File: src/rtl/uart_pkg.sv
// Shared UART definitions: frame constants, transmitter state encoding and the
// parity helper used by both directions of the peripheral.
package uart_pkg;

    localparam int   UART_DATA_BITS = 8;
    localparam logic UART_LINE_IDLE = 1'b1;

    typedef enum logic [2:0] {
        IDLE   = 3'd0,
        START  = 3'd1,
        DATA   = 3'd2,
        PARITY = 3'd3,
        STOP   = 3'd4
    } uart_tx_state_t;

    // odd=0 gives the even-parity bit, odd=1 the odd-parity bit
    function automatic logic uart_parity(input logic [UART_DATA_BITS-1:0] data,
                                         input logic                      odd);
        return (^data) ^ odd;
    endfunction

endpackage

File: src/rtl/uart_baud_timer.sv
// Reloadable bit-period down-counter; tick marks the last cycle of a bit while
// the owning engine is active. Shared between the UART transmitter and receiver.
module uart_baud_timer #(
    parameter int DIV_WIDTH = 16
) (
    input  logic                 g_clk,
    input  logic                 g_resetn,
    input  logic                 active_i,
    input  logic                 load_i,
    input  logic [DIV_WIDTH-1:0] load_val_i,
    output logic                 tick_o
);

    logic [DIV_WIDTH-1:0] cnt_q;

    // Count down to zero and hold; a load restarts the bit period
    always_ff @(posedge g_clk) begin
        if (!g_resetn) begin
            cnt_q <= {DIV_WIDTH{1'b0}};
        end else if (load_i) begin
            cnt_q <= load_val_i;
        end else if (cnt_q != {DIV_WIDTH{1'b0}}) begin
            cnt_q <= cnt_q - DIV_WIDTH'(1);
        end else begin
            cnt_q <= cnt_q;
        end
    end

    assign tick_o = active_i && (cnt_q == {DIV_WIDTH{1'b0}});

endmodule

File: src/rtl/uart_tx.sv
// UART transmit engine: pops bytes from the TX FIFO and serialises them as
// start, LSB-first data, optional parity and one or two stop bits.
module uart_tx
    import uart_pkg::*;
#(
    parameter int DIV_WIDTH = 16,
    parameter int DATA_BITS = UART_DATA_BITS
) (
    input  logic                 g_clk,
    input  logic                 g_resetn,
    output logic                 g_clk_req,
    input  logic                 cfg_en,
    input  logic [DIV_WIDTH-1:0] cfg_clk_div,
    input  logic                 cfg_parity_en,
    input  logic                 cfg_parity_odd,
    input  logic                 cfg_stop2,
    input  logic                 fifo_valid,
    input  logic [DATA_BITS-1:0] fifo_data,
    output logic                 fifo_pop,
    output logic                 uart_txd,
    output logic                 busy
);

    localparam int                BIT_W    = (DATA_BITS > 1) ? $clog2(DATA_BITS) : 1;
    localparam logic [BIT_W-1:0]  LAST_BIT = BIT_W'(DATA_BITS - 1);

    uart_tx_state_t       state_q;
    logic [DATA_BITS-1:0] shift_q;
    logic [BIT_W-1:0]     bit_cnt_q;
    logic                 stop_cnt_q;
    logic [DIV_WIDTH-1:0] div_q;
    logic                 parity_en_q;
    logic                 parity_bit_q;
    logic                 stop2_q;
    logic                 txd_q;
    logic                 busy_q;

    logic                 tick_s;
    logic                 last_stop_s;
    logic                 pop_s;
    logic                 load_s;
    logic [DIV_WIDTH-1:0] load_val_s;

    // Reloading on every tick restarts the period for whichever bit comes next;
    // a pop must use the live divider since the latched one belongs to the old frame.
    assign last_stop_s = (state_q == STOP) && tick_s && (!stop2_q || stop_cnt_q);
    assign pop_s       = cfg_en && fifo_valid && g_resetn &&
                         ((state_q == IDLE) || last_stop_s);
    assign load_s      = pop_s || tick_s;
    assign load_val_s  = pop_s ? cfg_clk_div : div_q;

    uart_baud_timer #(
        .DIV_WIDTH (DIV_WIDTH)
    ) u_baud_timer (
        .g_clk      (g_clk),
        .g_resetn   (g_resetn),
        .active_i   (state_q != IDLE),
        .load_i     (load_s),
        .load_val_i (load_val_s),
        .tick_o     (tick_s)
    );

    // Frame sequencer; line level and busy are registered alongside the state
    always_ff @(posedge g_clk) begin
        if (!g_resetn) begin
            state_q      <= IDLE;
            shift_q      <= {DATA_BITS{1'b0}};
            bit_cnt_q    <= {BIT_W{1'b0}};
            stop_cnt_q   <= 1'b0;
            div_q        <= {DIV_WIDTH{1'b0}};
            parity_en_q  <= 1'b0;
            parity_bit_q <= 1'b0;
            stop2_q      <= 1'b0;
            txd_q        <= UART_LINE_IDLE;
            busy_q       <= 1'b0;
        end else if (pop_s) begin
            state_q      <= START;
            shift_q      <= fifo_data;
            bit_cnt_q    <= {BIT_W{1'b0}};
            stop_cnt_q   <= 1'b0;
            div_q        <= cfg_clk_div;
            parity_en_q  <= cfg_parity_en;
            parity_bit_q <= uart_parity(fifo_data, cfg_parity_odd);
            stop2_q      <= cfg_stop2;
            txd_q        <= 1'b0;
            busy_q       <= 1'b1;
        end else if (tick_s) begin
            case (state_q)
                START: begin
                    state_q   <= DATA;
                    txd_q     <= shift_q[0];
                    shift_q   <= {1'b0, shift_q[DATA_BITS-1:1]};
                    bit_cnt_q <= {BIT_W{1'b0}};
                end
                DATA: begin
                    if (bit_cnt_q == LAST_BIT) begin
                        if (parity_en_q) begin
                            state_q <= PARITY;
                            txd_q   <= parity_bit_q;
                        end else begin
                            state_q    <= STOP;
                            txd_q      <= UART_LINE_IDLE;
                            stop_cnt_q <= 1'b0;
                        end
                    end else begin
                        txd_q     <= shift_q[0];
                        shift_q   <= {1'b0, shift_q[DATA_BITS-1:1]};
                        bit_cnt_q <= bit_cnt_q + BIT_W'(1);
                    end
                end
                PARITY: begin
                    state_q    <= STOP;
                    txd_q      <= UART_LINE_IDLE;
                    stop_cnt_q <= 1'b0;
                end
                STOP: begin
                    // A follow-on pop at the final stop tick is taken by the pop branch
                    if (stop2_q && !stop_cnt_q) begin
                        stop_cnt_q <= 1'b1;
                    end else begin
                        state_q <= IDLE;
                        busy_q  <= 1'b0;
                    end
                    txd_q <= UART_LINE_IDLE;
                end
                default: begin
                    state_q <= IDLE;
                    txd_q   <= UART_LINE_IDLE;
                    busy_q  <= 1'b0;
                end
            endcase
        end else begin
            state_q <= state_q;
        end
    end

    assign fifo_pop  = pop_s;
    assign uart_txd  = txd_q;
    assign busy      = busy_q;
    assign g_clk_req = busy_q || (cfg_en && fifo_valid);

endmodule

File: config.mk
export PLATFORM = ihp-sg13g2
export DESIGN_NAME = uart_tx
export DESIGN_NICKNAME = d
export VERILOG_FILES = /design/src/rtl/uart_pkg.sv /design/src/rtl/uart_baud_timer.sv /design/src/rtl/uart_tx.sv
export SDC_FILE = /design/constraint.sdc
export NUM_CORES = 1
export LEC_CHECK = 0
export ABC_AREA = 1
export BUFFER_PORTS_ARGS = -buffer_cell sg13g2_buf_2
export CAP_MARGIN = 10
export CORE_MARGIN = 20
export CORE_UTILIZATION = 40
export DETAILED_ROUTE_END_ITERATION = 16
export PLACE_DENSITY = 0.56
export SYNTH_ARGS = -nofsm -noshare
export SYNTH_HDL_FRONTEND = slang
export SYNTH_HIERARCHICAL = 1
export SYNTH_SLANG_ARGS = --single-unit
export TNS_END_PERCENT = 10
File: constraint.sdc
create_clock -name g_clk -period 2.92 [get_ports g_clk]
set_input_delay 0.146 -clock g_clk [delete_from_list [all_inputs] [get_ports g_clk]]
set_output_delay 0.146 -clock g_clk [all_outputs]
set_load 0.005 [all_outputs]
After elaboration in Yosys (flattened, before gate mapping) --
Index checks and enable logic that the tools add are counted.
Operators by class: add/sub/neg operators 2, equality and inequality tests 14, mux-type cells 28, bitwise gates (word level) 2, reductions and logical operators 31
Operators by type and width (number):
- 16-bit two-way mux | 3
- 8-bit two-way mux | 3
- 16-bit zero test | 1
- 8-bit case mux with 2 select lines | 1
- 16-bit nonzero test | 1
- 16-bit by 1-bit subtractor with 16-bit output (second input constant) | 1
- 3-bit AND reduction | 5
- 1-bit two-way mux | 12
- 3-bit two-way mux | 4
- 3-bit case mux with 4 select lines | 1
- 3-bit inequality test (second input constant) | 3
- 3-bit nonzero test | 3
- 2-bit inequality test (second input constant) | 4
- 8-bit parity | 1
- 1-bit logical AND | 7
- 3-bit by 2-bit == test with 1-bit output (second input constant) | 2
- 3-bit == test (second input constant) | 2
- 3-bit case mux with 2 select lines | 1
- 2-bit nonzero test | 3
- 5-bit AND reduction | 1
- 1-bit logical OR | 4
- 2-bit by 1-bit inequality test with 1-bit output (second input constant) | 2
- 1-bit case mux with 2 select lines | 2
- 3-bit by 1-bit adder with 3-bit output (second input constant) | 1
- 8 further kinds | 9
Storage, ports and cells: register bits after elaboration 52, input bits 31, output and inout bits 4, word-level logic and storage cells 89

Depth between registers and ports, before layout --
word-level depth 8, gate-level depth with buffers 21, gate-level depth less buffers 19

Modules after synthesis --
Netlist, hierarchy kept.
Modules (own cells, without submodules):
- uart_tx | times used 1, cells an instance 264, area each 3679.6 um^2, seq. area each 1763.6 um^2
- uart_baud_timer | times used 1, cells an instance 128, area each 1730.9 um^2, seq. area each 783.8 um^2

Least setup slack after synthesis --
No wires, ideal clock.
path kind reg-to-reg, from reg u_baud_timer.cnt_q[0], to reg u_baud_timer.cnt_q[2], library setup time 0.126 ns, data arrival time 2.234 ns, data required time 2.794 ns, slack 0.560 ns, stages on the path, launching flop included 20, path buffers 4, clock period less this slack 2.360 ns, path through dfrbpq_1 -> nor2_2 -> nand3_1 -> nor3_2 -> nand3_1 -> nor3_2 -> nand3_1 -> nor3_2 -> nand3_1 -> nor2b_1 -> nand3_1 -> nand2_1 -> nand2_1 -> buf_2 -> buf_2 -> nand2_1 -> buf_1 -> buf_1 -> a21oi_1 -> nor3_2
Between the ends: word-level cells in the longest chain between the ends 8, elaborated cells on any way between the ends 13
RTL lines:
- start: declaration | line uart_baud_timer.sv:14 | logic [DIV_WIDTH-1:0] cnt_q;
- start signal: assignment | line uart_baud_timer.sv:19 | cnt_q <= {DIV_WIDTH{1'b0}};
- start signal: assignment | line uart_baud_timer.sv:21 | cnt_q <= load_val_i;
- start signal: assignment | line uart_baud_timer.sv:23 | cnt_q <= cnt_q - DIV_WIDTH'(1);
- 16-bit zero test * | line uart_baud_timer.sv:29 | assign tick_o = active_i && (cnt_q == {DIV_WIDTH{1'b0}});
- 1-bit logical AND * | line uart_baud_timer.sv:29
- via tick_s | line uart_tx.sv:38 | logic tick_s;
- 1-bit logical AND (2 in a row) | line uart_tx.sv:46 | assign last_stop_s = (state_q == STOP) && tick_s && (!stop2_q || stop_cnt_q);
- 1-bit logical OR | line uart_tx.sv:48 | ((state_q == IDLE) || last_stop_s);
- 1-bit logical AND | line uart_tx.sv:47 | assign pop_s = cfg_en && fifo_valid && g_resetn &&
- 1-bit logical OR * | line uart_tx.sv:49 | assign load_s = pop_s || tick_s;
- via load_s | line uart_tx.sv:41 | logic load_s;
- 16-bit two-way mux / 2-bit nonzero test (equally long branches)
The timed path passes the listed nets; every way through them passes the cells marked *. The select of a mux whose other input is x is not followed. A chain may end at the register's enable or synchronous reset.

Final worst setup path --
from reg u_baud_timer.cnt_q[0], to reg u_baud_timer.cnt_q[6]
Between the ends: word-level cells in the longest chain between the ends 8, elaborated cells on any way between the ends 13
RTL lines:
- 16-bit zero test | line uart_baud_timer.sv:29
- 1-bit logical AND | line uart_baud_timer.sv:29
- via tick_s | line uart_tx.sv:38
- 1-bit logical AND (2 in a row) | line uart_tx.sv:46
- 1-bit logical OR | line uart_tx.sv:48
- 1-bit logical AND | line uart_tx.sv:47
- 16-bit two-way mux
- via load_val_s[6] | line uart_tx.sv:42 | logic [DIV_WIDTH-1:0] load_val_s;
- 16-bit two-way mux | line uart_baud_timer.sv:20 | end else if (load_i) begin
The timed path passes the listed nets, and every way through them passes these cells. The select of a mux whose other input is x is not followed.

==> results_tabular.tex <==
\begin{tabular}{lr}
\hline
Metric & Value \\
\hline
\multicolumn{2}{l}{\textbf{Global route}} \\
\quad Number of global-route vias before repair & 2691 \\
\quad Number of antenna violations at the first check in global routing & 0 \\
\quad GRT Total Usage & 5.58\% \\
\quad Global-route wire length before repair & $\sim$16 mm \\
\quad Largest net degree at the start of global routing & 9 \\
\quad Residual overflow from global routing & 0 \\
\multicolumn{2}{l}{\textbf{Critical path}} \\
\quad Startpoint type of the worst setup path & flip-flop \\
\quad R2R cell count & 19 \\
\quad Endpoint class of the critical path & flip-flop \\
\quad Series of cell instances along the critical path & nor2\_2, nand3\_1, nor3\_2, nand3\_1, nor3\_2, nand3\_1, nor3\_2, nand3\_1, nor2b\_2, nand3\_1, nand2\_1, nand2\_2, buf\_1, buf\_1, nand2b\_1, o21ai\_1, inv\_1, a21oi\_1, nor3\_1 \\
\quad Slowest stage cell, crit path & sg13g2\_nand3\_1 \\
\quad Critical setup path kind & reg -> reg \\
\quad Most used cell, CP & sg13g2\_nand3\_1 \\
\quad Critical register-to-register path startpoint & u\_baud\_timer/cnt\_q[0]\$\_SDFFE\_PN0P\_ \\
\quad Launch point of the critical path & u\_baud\_timer/cnt\_q[0]\$\_SDFFE\_PN0P\_ \\
\quad Instance count on the critical path & 19 \\
\quad Arrival time at the worst endpoint & 2690 ps \\
\quad Max incr delay on CP & 220 ps \\
\quad Register-to-register setup slack & roughly 310 ps \\
\quad Top delay family on crit path & simple AND/OR/NAND/NOR gates \\
\quad Buf/Inv on CP & 3 \\
\quad Data required, critical path & 3010 ps \\
\quad Worst Path Max Fanout & 8 \\
\multicolumn{2}{l}{\textbf{Timing}} \\
\quad Worst relative slew slack & 91.9\% \\
\quad Final setup vio count & 0 \\
\quad Accumulated negative setup slack & 0 ps \\
\quad RSZ-0062 raised after global routing & false \\
\quad Final number of max-transition violations & 0 \\
\quad Worst slew pin tran & 204 ps \\
\quad Clock period minus worst slack & 2610 ps \\
\quad Clk\_skew & $\sim$7 ps \\
\quad F\_max & 384 MHz \\
\quad Final Hold Slack & around 82 ps \\
\quad Number of endpoints with negative hold slack in the final report & 0 \\
\quad Fin crit share & 89.2\% \\
\quad Max-fanout violation count & 0 \\
\multicolumn{2}{l}{\textbf{Worst hold path}} \\
\quad Tightest Hold Check Type & in -> reg \\
\quad Worst hold path cell count & 3 \\
\quad Hold path startpoint & cfg\_stop2 \\
\multicolumn{2}{l}{\textbf{Detailed routing}} \\
\quad Wl on Metal2 & between 5 and 6 mm \\
\quad Drt drc & 0 \\
\quad DR iter-0 viols & 98 \\
\quad Vias after detailed routing & 2600 \\
\quad Metal3 wire length & 4.12 mm \\
\quad Number of antenna-violating nets in the routed design & 0 \\
\quad Total iterations of the first detailed-routing run & 4 \\
\quad Via count normalized by instance count & around 5.2 \\
\quad Post-DR wirelength/cell & between 15 and 20 µm \\
\quad Metal4 Routed Length & 102 µm \\
\quad Total wire length after detailed routing & between 9 and 10 mm \\
\multicolumn{2}{l}{\textbf{Finish}} \\
\quad Multi-input combinational cell area & 0.00241 mm² \\
\quad Layout Area Growth over Synthesis & 15.8\% \\
\quad Layout net count & around 530 \\
\quad Proportion of layout cells with a drive suffix above 1 & 12.9\% \\
\quad Number of antenna diodes & 0 \\
\quad Sequential cell area & roughly 0.0025 mm² \\
\quad Fill count & 827 \\
\quad Final design utilization & a little under half \\
\multicolumn{2}{l}{\textbf{Clock tree}} \\
\quad Number of levels in the clock H-tree & 3 \\
\quad Number of CTS-inserted buffers & 9 \\
\quad Hold buffers post-CTS & 0 \\
\quad CTS-repair resized insts & 0 \\
\quad TritonCTS clock tree & done \\
\quad Clock sink count & 52 \\
\quad Clock transition at the registers of the reported paths & 50 ps \\
\quad Buffer levels on the longest clock path & 2 \\
\quad Master cell of the clock root buffer & sg13g2\_buf\_4 \\
\quad Worst-Skew Late Latency & 230 ps \\
\quad Number of buffers inserted by post-CTS setup repair & 0 \\
\multicolumn{2}{l}{\textbf{Pwr}} \\
\quad Share of power burned in registers & 60.7\% \\
\quad Internal power summed over all cells & around 1.4 mW \\
\quad Portion of total power attributed to combinational logic & 25.1\% \\
\quad Relative contribution of the clock network to total power & 14.2\% \\
\quad Switching power & 0.496 mW \\
\quad Power density over the cells & 305 mW/mm² \\
\quad Switching power as a share of total power & 26.0\% \\
\quad Maximum resistive drop on vdd & 0.00487 V \\
\quad Cell leakage power & 444 nW \\
\multicolumn{2}{l}{\textbf{Synth}} \\
\quad Count of cell types in the netlist & 28 \\
\quad Basic-gate share of the synthesized area counting and, or, nand and nor cells & 29.6\% \\
\quad Average cell area after synthesis & 13.8 µm² \\
\quad XOR/XNOR share of the synthesized area & 2.15\% \\
\quad Compound-gate portion of the synthesized area & approximately 13\% \\
\quad Seq cells post-synth & 52 \\
\quad Sequential fraction of the synthesis area & a little under half \\
\quad Main combinational cell family by area after synthesis & simple AND/OR/NAND/NOR gates \\
\quad Netlist Area Pre-Place & 0.00541 mm² \\
\quad Synthesized netlist cell count & 392 \\
\quad Multiplexer share of the synthesized area & 0\% \\
\quad Synth Warn \# & 4 \\
\multicolumn{2}{l}{\textbf{Floorplanning}} \\
\quad Area inside the core boundary & 0.0131 mm² \\
\quad X dimension of the die & 156 µm \\
\quad Placement Rows & 30 \\
\quad Die H & $\sim$160 µm \\
\quad Overall die area & 0.0244 mm² \\
\quad Tapcell Cnt & 0 \\
\quad Effective utilization at floorplan & 41.2\% \\
\quad Number of I/O pins & 35 \\
\multicolumn{2}{l}{\textbf{Placement}} \\
\quad Half-perimeter wire length after placement & 7.59 mm \\
\quad GP Congestion & 0.532 \\
\quad Quantity of I/O buffers inserted on ports & 34 \\
\multicolumn{2}{l}{\textbf{Flow run}} \\
\quad Count of max-cap constraint violations & 0 \\
\multicolumn{2}{l}{\textbf{Status}} \\
\quad Run status & completed \\
\hline
\end{tabular}
[per-stage QoR]
step / setup slack (ps) / total power [mW] / cells / cell area [µm²]
after CTS: 166 / 1.92 / 496 / 6250
after global placement: 366 / 1.64 / 483 / 6100
after global routing: 19.8 / 2.03 / 496 / 6260
after detailed placement: 199 / 1.65 / 483 / 6100
after floorplan: 560 / 1.54 / 442 / 5770
final: 315 / 1.91 / 496 / 6260
[worst min-delay path, delay by kind of cell]
family / cells / cell delay [ps]
compound gates: 1 / 40
buf+inv: 1 / 60
simple gates: 1 / 40
[cell families (layout without fill, tap and decap cells)]
group | Yosys count | after routing
flops | 52 | 52
buf+inv | 69 | 123
compound gates | 73 | 73
xor+xnor | 8 | 8
simple gates | 188 | 188
other cells | 2 | 52
[worst paths after layout]
| check | end |
|---|---|
| setup / recovery | u_baud_timer/cnt_q[6]$_SDFFE_PN0P_ |
| setup reg to reg | u_baud_timer/cnt_q[6]$_SDFFE_PN0P_ |
| hold reg to reg | stop2_q$_SDFFE_PN0P_ |
| hold / removal | stop2_q$_SDFFE_PN0P_ |
[layer usage]
metal	share of wire [%]	global-route usage (%)	vias to the layer above
Metal1	-	-	1458
Metal2	56	14.2	1114
Metal3	43	8.73	28
Metal4	1.1	0	0
Metal5	0	0	-
[power groups by stage]
| stage | Clock, mW | Sequential [mW] | Combinational, mW |
|---|---|---|---|
| after floorplan | 0 | 1.16 | 0.378 |
| after global placement | 0 | 1.17 | 0.469 |
| after detailed placement | 0 | 1.17 | 0.474 |
| after CTS | 0.286 | 1.16 | 0.477 |
| after global routing | 0.313 | 1.16 | 0.552 |
| final | 0.271 | 1.16 | 0.480 |
[cell type report]
cell class	instances	area share, %
sequential	52	40.7
clock buffer	9	2.09
clock inverter	4	0.348
inverter	54	4.92
tie	52	6.03
timing repair buffer	56	7.50
multi-input combinational	269	38.4
[registers in the layout, indices dropped and copies added, names as in the netlist, 3 cells and up]
| register | flops |
|---|---|
| bit_cnt_q | 3 |
| div_q | 16 |
| shift_q | 8 |
| state_q | 3 |
| u_baud_timer/cnt_q | 16 |
[synthesized netlist by cell type (all sizes together)]
cell	n	share of area (%)
nand2	71	9.7
inv	54	5.7
dfrbpq	52	47
a21oi	46	7.8
nand3	30	5.0
nor2	30	4.2
o21ai	25	4.2
nand2b	23	3.9
nor3	23	4.8
buf	15	2.6
xnor2	6	1.6
nand4	5	1.0
nor2b	5	0.91
tiehi	2	0.27
xor2	2	0.54
a21o	1	0.23
a221oi	1	0.27
and3	1	0.23
[cells in the final DEF, fill, tap and decap left out, drive strengths merged]
master  netlist  final
nand2b       23     23
a21o          1      1
nor2         30     30
tiehi         2     52
nor3         23     23
a21oi        46     46
inv          54     58
nand2        71     71
nor2b         5      5
xnor2         6      6
buf          15     65
o21ai        25     25
xor2          2      2
a221oi        1      1
and3          1      1
dfrbpq       52     52
nand3        30     30
nand4         5      5
Note: power is estimated with default switching activity, not from simulation.
